$ cat src/rtl/mulacc_feeder.sv
// Dot-product operand sequencer: streams operand pairs from two sync-read RAMs into a MAC and captures the sum.
// `FEEDER_STRIDE_EN adds b_stride_i so the B address steps by a programmable stride (matrix column access).
module mulacc_feeder #(
  parameter int ADDR_W  = 8,
  parameter int ACC_LAT = 1
) (
  input  logic              clk_i,
  input  logic              reset_i,
  input  logic              start_i,
  input  logic [ADDR_W-1:0] base_a_i,
  input  logic [ADDR_W-1:0] base_b_i,
  input  logic [ADDR_W:0]   len_i,
`ifdef FEEDER_STRIDE_EN
  input  logic [ADDR_W-1:0] b_stride_i,
`endif
  output logic              mem_a_rd_o,
  output logic              mem_b_rd_o,
  output logic [ADDR_W-1:0] mem_a_addr_o,
  output logic [ADDR_W-1:0] mem_b_addr_o,
  input  logic [31:0]       mem_a_data_i,
  input  logic [31:0]       mem_b_data_i,
  output logic              mac_clear_o,
  output logic              mac_next_o,
  output logic [31:0]       mac_a_o,
  output logic [31:0]       mac_b_o,
  input  logic [64:0]       mac_psum_i,
  output logic              busy_o,
  output logic              done_o,
  output logic [64:0]       result_o
);

  // state | meaning
  // IDLE  | waiting for start_i
  // CLEAR | clear accumulator, issue first read
  // LOAD  | register returned operands
  // ISSUE | pulse mac_next, prefetch next pair
  // DRAIN | wait ACC_LAT cycles for the final sum
  // DONE  | one-cycle completion pulse
  typedef enum logic [2:0] {
    S_IDLE, S_CLEAR, S_LOAD, S_ISSUE, S_DRAIN, S_DONE
  } state_t;

  localparam logic [ADDR_W:0]   CNT_ONE  = (ADDR_W+1)'(1);
  localparam logic [3:0]        DRN_ONE  = 4'd1;
  localparam logic [3:0]        DRN_INIT = 4'(ACC_LAT);
  localparam logic [ADDR_W-1:0] A_STEP   = ADDR_W'(1);

  state_t            state_q, state_d;
  logic [ADDR_W-1:0] addr_a_q, addr_a_d;
  logic [ADDR_W-1:0] addr_b_q, addr_b_d;
  logic [ADDR_W:0]   cnt_q, cnt_d;
  logic [3:0]        drain_q, drain_d;
  logic [31:0]       mac_a_q, mac_a_d;
  logic [31:0]       mac_b_q, mac_b_d;
  logic [64:0]       result_q, result_d;
  logic [ADDR_W-1:0] b_step;
  logic              mem_rd;

`ifdef FEEDER_STRIDE_EN
  logic [ADDR_W-1:0] stride_q;

  always_ff @(posedge clk_i) begin
    if (reset_i) begin
      stride_q <= '0;
    end else if (state_q == S_IDLE && start_i) begin
      stride_q <= b_stride_i;
    end
  end

  assign b_step = stride_q;
`else
  assign b_step = ADDR_W'(1);
`endif

  always_ff @(posedge clk_i) begin
    if (reset_i) begin
      state_q  <= S_IDLE;
      addr_a_q <= '0;
      addr_b_q <= '0;
      cnt_q    <= '0;
      drain_q  <= '0;
      mac_a_q  <= '0;
      mac_b_q  <= '0;
      result_q <= '0;
    end else begin
      state_q  <= state_d;
      addr_a_q <= addr_a_d;
      addr_b_q <= addr_b_d;
      cnt_q    <= cnt_d;
      drain_q  <= drain_d;
      mac_a_q  <= mac_a_d;
      mac_b_q  <= mac_b_d;
      result_q <= result_d;
    end
  end

  always_comb begin
    state_d      = state_q;
    addr_a_d     = addr_a_q;
    addr_b_d     = addr_b_q;
    cnt_d        = cnt_q;
    drain_d      = drain_q;
    mac_a_d      = mac_a_q;
    mac_b_d      = mac_b_q;
    result_d     = result_q;
    mem_rd       = 1'b0;
    mac_clear_o  = 1'b0;
    mac_next_o   = 1'b0;
    done_o       = 1'b0;
    mem_a_addr_o = addr_a_q;
    mem_b_addr_o = addr_b_q;
    case (state_q)
      S_IDLE: begin
        if (start_i) begin
          if (len_i != '0) begin
            addr_a_d = base_a_i;
            addr_b_d = base_b_i;
            cnt_d    = len_i;
            state_d  = S_CLEAR;
          end else begin
            result_d = '0;
            state_d  = S_DONE;
          end
        end
      end
      S_CLEAR: begin
        mac_clear_o = 1'b1;
        mem_rd      = 1'b1;
        state_d     = S_LOAD;
      end
      S_LOAD: begin
        mac_a_d = mem_a_data_i;
        mac_b_d = mem_b_data_i;
        state_d = S_ISSUE;
      end
      S_ISSUE: begin
        mac_next_o   = 1'b1;
        cnt_d        = cnt_q - CNT_ONE;
        addr_a_d     = addr_a_q + A_STEP;
        addr_b_d     = addr_b_q + b_step;
        // Prefetch the next pair at the advanced addresses in the same cycle.
        mem_a_addr_o = addr_a_d;
        mem_b_addr_o = addr_b_d;
        if (cnt_q != CNT_ONE) begin
          mem_rd  = 1'b1;
          state_d = S_LOAD;
        end else begin
          drain_d = DRN_INIT;
          state_d = S_DRAIN;
        end
      end
      S_DRAIN: begin
        drain_d = drain_q - DRN_ONE;
        if (drain_q == DRN_ONE) begin
          result_d = mac_psum_i;
          state_d  = S_DONE;
        end
      end
      S_DONE: begin
        done_o  = 1'b1;
        state_d = S_IDLE;
      end
      default: state_d = S_IDLE;
    endcase
  end

  assign mem_a_rd_o = mem_rd;
  assign mem_b_rd_o = mem_rd;
  assign mac_a_o    = mac_a_q;
  assign mac_b_o    = mac_b_q;
  assign result_o   = result_q;
  assign busy_o     = (state_q != S_IDLE);

endmodule

$ cat config.mk
export PLATFORM = asap7
export DESIGN_NAME = mulacc_feeder
export DESIGN_NICKNAME = d
export VERILOG_FILES = /design/src/rtl/mulacc_feeder.sv
export SDC_FILE = /design/constraint.sdc
export NUM_CORES = 1
export LEC_CHECK = 0
export BUFFER_PORTS_ARGS = -buffer_cell BUFx4_ASAP7_75t_R
export CAP_MARGIN = 20
export CORE_AREA = 3 3 18.2 18.4
export CORNER = BC
export CTS_CLUSTER_DIAMETER = 25
export DETAILED_ROUTE_END_ITERATION = 10
export DIE_AREA = 0 0 21.2 21.4
export PLACE_DENSITY = 0.78
export SLEW_MARGIN = 20
export SYNTH_ARGS = -nofsm -noshare
export SYNTH_HDL_FRONTEND = slang
export SYNTH_SLANG_ARGS = --single-unit
$ cat constraint.sdc
# times in ps, capacitances in fF
create_clock -name clk_i -period 230 [get_ports clk_i]
set_input_delay 23 -clock clk_i [delete_from_list [all_inputs] [get_ports clk_i]]
set_output_delay 23 -clock clk_i [all_outputs]
set_load 10 [all_outputs]
# Word level (Yosys, flattened, before mapping)

Cells that the tools add are included.

Flip-flop bits (word level): 161
Bits of input ports: 157
Word-level logic and storage cells: 61

$add $sub $neg: 4
Eq/ne operators: 12
Multiplexer cells: 27
Reduce and logical (&&, ||, !) cells: 10

Operator list:

| cell                                                                     | number |
|---|---|
| 65-bit 2-to-1 mux                                                        | 3 |
| 65-bit one-hot mux with 2 select lines                                   | 1 |
| 8-bit 2-to-1 mux                                                         | 6 |
| 8-bit one-hot mux with 2 select lines                                    | 2 |
| 9-bit 2-to-1 mux                                                         | 2 |
| 9-bit one-hot mux with 2 select lines                                    | 1 |
| 8-bit by 1-bit adder with 8-bit output (second input constant)           | 2 |
| 3-bit one-hot mux with 5 select lines                                    | 1 |
| 3-bit 2-to-1 mux                                                         | 4 |
| 2-bit inequality test (second input constant)                            | 5 |
| 9-bit by 1-bit inequality test with 1-bit output (second input constant) | 1 |
| 9-bit nonzero test                                                       | 1 |
| 9-bit by 1-bit subtractor with 9-bit output (second input constant)      | 1 |
| 4-bit one-hot mux with 2 select lines                                    | 1 |
| 3-bit by 2-bit equality test with 1-bit output (second input constant)   | 2 |
| 3-bit equality test (second input constant)                              | 2 |
| 2-bit nonzero test                                                       | 3 |
| 4-bit by 1-bit equality test with 1-bit output (second input constant)   | 1 |
| 1-bit 2-to-1 mux                                                         | 4 |
| 4-bit 2-to-1 mux                                                         | 1 |
| 2-bit AND reduction                                                      | 2 |
| 4-bit AND reduction                                                      | 1 |
| 4-bit by 1-bit subtractor with 4-bit output (second input constant)      | 1 |
| 3-bit by 1-bit equality test with 1-bit output (second input constant)   | 1 |
| 4 further kinds                                                          | 4 |

# Depth between registers and ports, before layout

Gate-level depths: netlist (run 1).

Depth after elaboration: 4
Gate-level depth with buffers: 8

# Worst setup path after synthesis (run 1)

OpenSTA, ideal clock, no wires.

Kind: reg2out
From: reg state_q[2]
To: out mem_b_rd_o
Arrival: 223.1 ps
Path slack: -16.1 ps
Stages on the path, launching flop included: 9
Path buffers: 4
Path through: DFFHQNx1 -> BUFx6f -> INVx2 -> OR3x1 -> INVx2 -> BUFx3 -> BUFx6f -> AO21x1 -> BUFx2

Word-level cells in the longest chain between the ends: 2

RTL lines:

| what                                                                                                             | RTL line | RTL |
|---|---|---|
| from (decl)                                                                                                      | 48       | `state_t state_q, state_d;` |
| from (signal assigned)                                                                                           | 86       | `state_q <= state_d;` |
| 3-bit by 2-bit equality test with 1-bit output or 3-bit by 1-bit equality test with 1-bit output (tied branches) | 112      | `case (state_q)` |
| 1-bit one-hot mux with 2 select lines (*)                                                                        | 112      |  |
| to (decl)                                                                                                        | 17       | `output logic mem_b_rd_o,` |

Every way passes the cells marked *; elsewhere a longest branch is shown, timed or not.

# Worst setup path after layout (run 1)

From: reg state_q[2]
To: out mem_b_addr_o[1]

Word-level cells in the longest chain between the ends: 2

RTL lines:

| what                                           | RTL line | RTL |
|---|---|---|
| 3-bit by 2-bit equality test with 1-bit output | 112      |  |
| 8-bit 2-to-1 mux                               | 112      |  |
| to (decl)                                      | 19       | `output logic [ADDR_W-1:0] mem_b_addr_o,` |

No other way between the ends.

==> results.toml, run 1 <==
[die]
boundaryPins = 308
die_w_um = 21.2
dieArea_um2 = 454
start_util_pct = 48.3
fp.coreArea_um2 = 229
die_h_um = 21.4
rows = 56

[global_route]
grt_overflow_total = 0
grt_max_degree = 88
grt_pass1_vias = 10100
grt_usage_pct = 9.78
grt_pass1_wl_mm = 5.67

[placed_design]
place_area_um2 = 143
port_buffers = 307
dp_hpwl_mm = 2.59
place_congestion = 0.553
dp_slack_ps = 15.8
dp.cells = 1277

[synth]
async_flop_share_pct = 0
synth-main-ff-cell = "DFFHQNx1"
ys_seq_area_share_pct = 42.4
synth_comb_area_leader = "simple AND/OR/NAND/NOR gates"
synthAdderAreaFrac_pct = 0
yosys.area_share.simple_pct = 24.1
syn_avg_cell_area_um2 = 0.123
synthXorXnorAreaFrac_pct = 2.17
synthDistinctLibCells = 34
yosysWarnings = 1
synth_nets = 1060
syn-instance-count = 903
synth-compound-area-share_pct = 19.9
synth_seq_cells = 161
synth_area_um2 = 111

[routing]
dr.pass1.iters = 4
drc_errors = 0
vias = 10800
wl_m2_mm = 1.14
m3_length_mm = 1.85
wirelength_mm = 3.88
drt-initial-drc-count = 263
wl_m4_um = 516
postRouteAntennaNets = 0
wire_per_inst_um = 2.38
via_per_inst = 6.61

[clocking]
h-tree-depth = 4
clock_latency_ps = 64
cts_tree = "built"
numClockSinks = 161
numCtsBuffers = 17
clockBufferDepth = 2
cts_root_buf = "BUFx4"
clkTransAtPathRegs_ps = 14

[critical_path]
critical_path.slowest_cell = "DFFHQNx1"
end_kind = "output pin"
cpLargestDelayFamily = "simple AND/OR/NAND/NOR gates"
arrival_ps = 239
slowest_delay_ps = 42
worst-path-buf-inv = 3
crit_path_cell_trace = "INVx2, OR3x2, INVx5, AND2x2, XNOR2x2, BUFx4"
crit_type = "flop to output pin"
worst_ep_required_time_ps = 207
crit_fanout = 10
crit_path_start_kind = "flop"

[pwr]
clockPowerShare_pct = 32.8
power.switching_mw = 1.05
pwr-share-comb_pct = 29.8
irDropWorstVdd_mv = 8.57
p_per_area_nw_per_um2 = 18600
p_seq_share_pct = 37.3
p_leak_nw = 120
p_sw_share_pct = 32.1
p_int_mw = 2.21

[sta]
fin_crit_sh_pct = 114
drv_slew = 0
finalSetupTns_ps = -394
worst_pin_slew_ps = 177
finClkSkew_ps = 4.90
setup_viol = 17
fmax_ghz = 3.82
max_slew_margin_pct = 44.8
rsz0062_at_grt = "yes"
hold_viol_final = 0
post-route-min-period_ps = 262
worst_slack_ps = -31.6

[layout]
area_delta_synth_final_pct = 58.2
fin_area_um2 = 175
n_antenna_cell = 0
fin_cells = 1630
nFillCells = 902
drive_above_1_share_pct = 55.3
nets = 1662

[min_path]
min_path_type = "primary input to flop"

[run_status]
violations = "negative setup slack"
status = "finished, violations left"

[run]
cap_viol_max_count = 0
placed cells by master, fill, tap and decap left out, types with 3 or more instances in the layout:
cell	synthesis	final
AND2x2	12	12
AND3x1	76	75
AND4x1	8	7
AO21x1	76	75
AO22x1	7	6
AO32x1	8	8
AO33x2	13	13
AOI211x1	3	3
AOI21x1	3	3
BUFx10	0	16
BUFx2	51	282
BUFx24	0	3
BUFx3	11	45
BUFx4	0	289
BUFx4f	0	6
BUFx6f	8	30
CKINVDCx5p33	0	3
DFFHQNx1	161	157
DFFHQNx2	0	4
INVx1	154	151
INVx2	2	4
INVx5	0	4
NAND2x1	78	78
NOR2x1	91	88
NOR2x2	0	3
OA211x2	74	74
OA21x2	9	9
OR2x2	10	9
OR3x1	14	11
OR4x1	6	6
XNOR2x2	14	14
metal layers:
metal | GRT usage [%] | vias to the layer above | share of wire, %
M6 | 0 | 0 | 0
M2 | 17.7 | 5516 | 30
M3 | 19.7 | 833 | 48
M7 | 0 | - | 0
M4 | 5.09 | 245 | 13
M5 | 5.41 | 0 | 9.4
M1 | - | 4174 | -
synthesized netlist by cell type, types with 6 or more instances:
library cell  instances  area [um2]
AND2x2               12        1.05
AND3x1               76        6.65
AND4x1                8       0.816
AO21x1               76        6.65
AO22x1                7       0.919
AO32x1                8       0.933
AO33x2               13        1.90
BUFx2                51        3.72
BUFx3                11       0.962
BUFx6f                8        1.17
DFFHQNx1            161        46.9
INVx1               154        6.74
NAND2x1              78        6.82
NOR2x1               91        7.96
OA211x2              74        8.63
OA21x2                9       0.919
OR2x2                10       0.875
OR3x1                14        1.22
OR4x1                 6       0.612
XNOR2x2              14        2.25
path summary, 6_finish.rpt:
check        slack, ps              end  depth (start not counted)   startpoint
max                -32  mem_b_addr_o[1]                          6   state_q[2]
min                  2      addr_a_q[1]                          5  base_a_i[1]
max reg2reg          4     result_o[18]                          9   state_q[1]
min reg2reg         41       drain_q[3]                          1   drain_q[3]
layout make-up:
cell class	count	area, um2	area share, %
Clock buffer	21	4.43	2.53
Clock inverter	11	2.10	1.20
Inverter	156	6.95	3.97
Multi-Input combinational cell	516	51.7	29.5
Sequential cell	161	47.0	26.8
Tap cell	112	3.27	1.86
Timing Repair Buffer	652	59.8	34.1
Timing Repair inverter	1	0.0583	0.0333
logic make-up after synthesis:
family,after synthesis
xor gates and xnor gates,15
buffers and inverters,226
AOI/OAI and AO/OA,201
and+or+nand+nor,300
DFF,161
state kept, by name (all words and copies together) (netlist names):
name	count
result_o	65
mac_b_o	32
addr_a_q	8
drain_q	4
mac_a_o	32
addr_b_q	8
cnt_q	9
state_q	3
stage by stage:
| step | hold WS, ps | power (mW) | utilization [%] |
|---|---|---|---|
| finish | 2.24 | 3.26 | 76.4 |
| global route | 0.105 | 3.33 | 76.4 |
| CTS | -2.24 | 3.24 | 75.3 |
| detailed placement | 40.0 | 2.05 | 62.2 |
| global placement | 40.3 | 2.05 | 62.2 |
| floorplan | 34.1 | 1.80 | - |
power by group through the flow:
stage / Sequential (mW) / Combinational (mW) / Clock (mW)
finish: 1.22 / 0.973 / 1.07
global route: 1.22 / 1.00 / 1.11
CTS: 1.22 / 0.945 / 1.08
detailed placement: 1.25 / 0.794 / 0
global placement: 1.25 / 0.792 / 0
floorplan: 1.25 / 0.556 / 0
repair_timing:
item	in CTS	in global routing
setup endpoints to repair	19	84
cloned	3	1
setup buffers	27	11
hold buffers	269	12
pin swaps	14	12
gates resized for setup	56	14
endpoints found under the hold margin	150	14
worst register-to-register path, stage by stage, from the launching register on:
cell and delay, ps:
DFFHQNx1 41, BUFx3 18, BUFx4f 16, AND3x1 22, OA31x2 30, AOI211x1 12, BUFx6f 19, BUFx24 20
AND3x1 27, AO21x1 16
(Power assumes the default switching activity.)
==> run 2: changes to the inputs <==
==> config.mk (replaced) <==
export PLATFORM = asap7
export DESIGN_NAME = mulacc_feeder
export DESIGN_NICKNAME = d
export VERILOG_FILES = /design/src/rtl/mulacc_feeder.sv
export SDC_FILE = /design/constraint.sdc
export NUM_CORES = 1
export LEC_CHECK = 0
export CAP_MARGIN = 20
export CORE_AREA = 3 3 18 18.2
export CORNER = BC
export CTS_CLUSTER_DIAMETER = 25
export DETAILED_ROUTE_END_ITERATION = 10
export DIE_AREA = 0 0 21 21.2
export DONT_BUFFER_PORTS = 1
export PLACE_DENSITY = 0.67
export SLEW_MARGIN = 20
export SYNTH_ARGS = -nofsm -noshare
export SYNTH_HDL_FRONTEND = slang
export SYNTH_SLANG_ARGS = --single-unit
==> results.toml, run 2 (synthesized netlist as in run 1, its figures left out) <==
[min_path]
min_from = "base_b_i[0]"
min_path_type = "primary input to flop"
min_path_cells = 3

[critical_path]
crit_fanout = 7
worst-path-buf-inv = 3
crit_path_start_kind = "flop"
cpLargestDelayFamily = "simple AND/OR/NAND/NOR gates"
slowest_delay_ps = 42
worst_ep_required_time_ps = 207
arrival_ps = 237
regToRegStartpoint = "state_q[2]"
reg2reg_depth = 9
end_kind = "output pin"
cp_num_cells = 6
crit_type = "flop to output pin"
crit_path_cell_trace = "INVx2, OR3x2, INVx3, BUFx12f, AND3x1, XNOR2x2"
startpoint = "state_q[2]"
critical_path.slowest_cell = "DFFHQNx1"

[clocking]
numCtsBuffers = 17
cts_root_buf = "BUFx4"
cts_tree = "built"
h-tree-depth = 4
clock_latency_ps = 66
clkTransAtPathRegs_ps = 15
numClockSinks = 161
clockBufferDepth = 2

[pwr]
clockPowerShare_pct = 35.6
p_sw_share_pct = 32.0
irDropWorstVdd_mv = 7.53
pwr-share-comb_pct = 26.3
power.switching_mw = 1.02
p_per_area_nw_per_um2 = 20500
p_int_mw = 2.18
p_leak_nw = 101
p_seq_share_pct = 38.1
finalPower_mw = 3.20

[die]
die_h_um = 21.2
die_w_um = 21
start_util_pct = 49.9
rows = 55
dieArea_um2 = 445
boundaryPins = 308
fp.coreArea_um2 = 222

[global_route]
grt_usage_pct = 8.47
grt_max_degree = 92
grt_overflow_total = 0
grt_pass1_wl_mm = 4.75
grt_pass1_vias = 8519

[run_status]
violations = "negative hold slack, negative setup slack"
status = "finished, violations left"

[placed_design]
place_congestion = 0.542
port_buffers = 0
dp_hpwl_mm = 2.36

[layout]
drive_above_1_share_pct = 50.6
nets = 1530
area_delta_synth_final_pct = 41.0
largest_reg_flops = 65
mostFrequentLayoutCells = "459 x BUFx2, 159 x DFFHQNx1, 151 x INVx1"
final_common_cell = "BUFx2"
n_antenna_cell = 0

[routing]
postRouteAntennaNets = 0
wire_per_inst_um = 2.50
drc_errors = 0
via_per_inst = 6.79
vias = 10200
wirelength_mm = 3.75
dr.pass1.iters = 4
drt-initial-drc-count = 293

[sta]
worst_slack_ps = -30.4
drv_slew = 0
fin_crit_sh_pct = 113
rsz0062_at_grt = "yes"
max_slew_margin_pct = 52.8
finClkSkew_ps = 7.69
worst_pin_slew_ps = 151
whs_ps = -6.23
finalSetupTns_ps = -388
hold_viol_final = 2
fmax_ghz = 3.84
setup_viol = 18
post-route-min-period_ps = 260

[run]
cap_viol_max_count = 0
## run 2: changes by cell type in the layout (fill, tap and decap cells not counted), sizes merged
cell,delta
BUF,-130
CKINVDC,-1
INV,-1
## run 2: worst paths after layout
check / to / slack, ps
worst min-delay path: addr_b_q[0] / -6
worst max register to register: cnt_q[1] / 0.8
worst max-delay path: mem_b_addr_o[7] / -30
worst min register to register: drain_q[3] / 41
## run 2: per-layer routing
layer	vias to the layer above	global-route usage, %	wire [um]
M5	0	5.07	312
M4	203	6.12	559
M1	3911	-	-
M3	818	15.6	1780
M2	5230	15.3	1100
M6	0	0	0
M7	-	0	0
## run 2: power groups by stage
stage                     clock (mW)  sequential [mW]  combinational (mW)
after floorplan                    0             1.25               0.556
after global placement             0             1.25               0.580
after detailed placement           0             1.25               0.581
after CTS                       1.15             1.22               0.730
after global routing            1.18             1.22               0.867
final                           1.14             1.22               0.841
## run 2: cell type report
cell class                      instances  area, um2
Fill cell                             957       65.9
Multi-Input combinational cell        516       51.8
Sequential cell                       161       47.0
Timing Repair Buffer                  521       40.5
Inverter                              156       6.93
Clock buffer                           22       4.99
Tap cell                              110       3.21
Clock inverter                         10       1.82
## run 2: tightest hold or removal path, stage by stage
cell	delay, ps
BUFx2	12
OA21x2	16
OA211x2	21
## run 2: per-stage QoR
stage	setup slack [ps]	utilization (%)	hold WS [ps]	cell area, um2	std cells
after floorplan	2.94	-	34.1	111	903
after global placement	21.4	50.2	33.0	112	973
after detailed placement	19.6	50.2	32.9	112	973
after CTS	-32.7	61.7	-25.7	137	1240
after global routing	-36.9	70.3	-8.70	156	1496
final	-30.4	70.3	-6.23	156	1496
## run 2: repair_timing
| action | in CTS | in global routing |
|---|---|---|
| setup buffers | 25 | 6 |
| hold buffers | 209 | 250 |
| endpoints found under the setup margin | 19 | 48 |
| endpoints found under the hold margin | 158 | 151 |
| pin swaps | 16 | 9 |
| gates cloned | 2 | 0 |
==> run 3: changes to the inputs <==
--- a/config.mk
+++ b/config.mk
@@ -6,13 +6,12 @@
 export NUM_CORES = 1
 export LEC_CHECK = 0
 export CAP_MARGIN = 20
-export CORE_AREA = 3 3 18 18.2
+export CORE_AREA = 3 3 20.9 21.1
 export CORNER = BC
 export CTS_CLUSTER_DIAMETER = 25
 export DETAILED_ROUTE_END_ITERATION = 10
-export DIE_AREA = 0 0 21 21.2
+export DIE_AREA = 0 0 23.9 24.1
 export DONT_BUFFER_PORTS = 1
-export PLACE_DENSITY = 0.67
 export SLEW_MARGIN = 20
 export SYNTH_ARGS = -nofsm -noshare
 export SYNTH_HDL_FRONTEND = slang
==> results.toml, run 3 (synthesized netlist as in run 1, its figures left out) <==
[layout]
largest_reg_flops = 65
area_delta_synth_final_pct = 44.2
drive_above_1_share_pct = 52.3
fin_cells = 1554
nets = 1568
nFillCells = 1387
n_antenna_cell = 0
mostFrequentLayoutCells = "477 x BUFx2, 157 x DFFHQNx1, 152 x INVx1"
final_common_cell = "BUFx2"

[routing]
wl_m2_mm = 1.21
drt-initial-drc-count = 226
via_per_inst = 6.58
postRouteAntennaNets = 0
wirelength_mm = 3.85
m3_length_mm = 1.76
drc_errors = 0
dr.pass1.iters = 4
wl_m4_um = 490
wire_per_inst_um = 2.48
vias = 10200

[min_path]
min_path_type = "primary input to flop"

[global_route]
grt_max_degree = 88
grt_usage_pct = 6.94
grt_pass1_vias = 8332
grt_overflow_total = 0
grt_pass1_wl_mm = 4.89

[placed_design]
place_congestion = 0.561
dp.cells = 1003
port_buffers = 0
dp_hpwl_mm = 2.48

[die]
start_util_pct = 34.8
die_w_um = 23.9
boundaryPins = 308
die_h_um = 24.1
fp.coreArea_um2 = 319
dieArea_um2 = 576
rows = 66

[critical_path]
crit_path_cell_trace = "INVx2, OR3x2, INVx3, BUFx6f, AND3x1, XNOR2x2"
arrival_ps = 239
crit_type = "flop to output pin"
worst_ep_required_time_ps = 207
end_kind = "output pin"
cpLargestDelayFamily = "simple AND/OR/NAND/NOR gates"
crit_path_start_kind = "flop"
critical_path.slowest_cell = "DFFHQNx2"
crit_fanout = 8
slowest_delay_ps = 43
worst-path-buf-inv = 3

[run]
cap_viol_max_count = 0

[clocking]
numClockSinks = 161
clock_latency_ps = 65
numCtsBuffers = 17
clockBufferDepth = 2
clkTransAtPathRegs_ps = 14
h-tree-depth = 4
cts_root_buf = "BUFx4"
cts_tree = "built"

[sta]
worst_slack_ps = -32.1
finClkSkew_ps = 4.52
max_slew_margin_pct = 47.8
post-route-min-period_ps = 262
setup_viol = 19
rsz0062_at_grt = "yes"
whs_ps = -9.30
fin_crit_sh_pct = 114
fmax_ghz = 3.82
drv_slew = 0
worst_pin_slew_ps = 167
finalSetupTns_ps = -402
hold_viol_final = 25

[pwr]
p_per_area_nw_per_um2 = 20200
p_leak_nw = 106
irDropWorstVdd_mv = 9.33

[run_status]
status = "finished, violations left"
violations = "negative hold slack, negative setup slack"
## run 3: cell types whose count changed in the layout (fill, tap and decap cells not counted), sizes merged
cell and change:
INV -3, BUF +42, CKINVDC -3
## run 3: worst min-delay path: cells and delay by family
family	cells	cell delay, ps
AO/OA/AOI/OAI	1	21
buffers and inverters	2	24
## run 3: final timing paths
check / to / from / cells past startpoint / slack (ps)
max reg2reg: mac_b_o[17] / state_q[1] / 8 / 0.5
min: mac_a_o[22] / mem_a_data_i[22] / 3 / -9
max: mem_b_addr_o[7] / state_q[2] / 6 / -32
min reg2reg: drain_q[3] / drain_q[3] / 1 / 41
## run 3: metrics by stage
stage          total power [mW]  hold WS (ps)  setup WS (ps)  cell area, um2  utilization (%)
6_report                   3.22         -9.30          -32.1             160             50.2
5_1_grt                    3.30         -13.4          -40.5             160             50.2
4_1_cts                    3.11         -26.4          -36.1             139             43.6
3_5_place_dp               1.85          32.4           6.19             113             35.5
3_3_place_gp               1.85          30.7           6.32             113             35.5
2_1_floorplan              1.80          34.1           2.94             111                -
## run 3: area by class of cell
class	count	area, um2	area share [%]
well taps	132	3.85	2.41
inverters	156	6.90	4.32
clock buffers	26	5.60	3.50
clock inverters	4	0.350	0.219
multi-input cells	516	51.8	32.5
flip-flops and latches	161	47.0	29.4
repair buffers	559	44.2	27.7
## run 3: power breakdown
part | switching (mW) | internal [mW] | leakage (nW)
logic | 0.497 | 0.383 | 73.7
clock network | 0.426 | 0.699 | 5.65
registers | 0.0554 | 1.16 | 26.5
## run 3: routing by layer
layer  vias up  share of wire (%)  global-route usage (%)
M4         226                 13                    4.35
M3         798                 46                    12.7
M5           2                 10                    4.70
M2        5219                 31                    12.7
M1        3984                  -                       -
M6           0              0.026                       0
M7           -                  0                       0
## run 3: what timing repair did
action	4_1_cts	5_1_grt
pin swaps	24	15
gates cloned	2	0
endpoints found under the hold margin	158	147
setup endpoints to repair	19	82
hold buffers	216	260
setup buffers	29	17
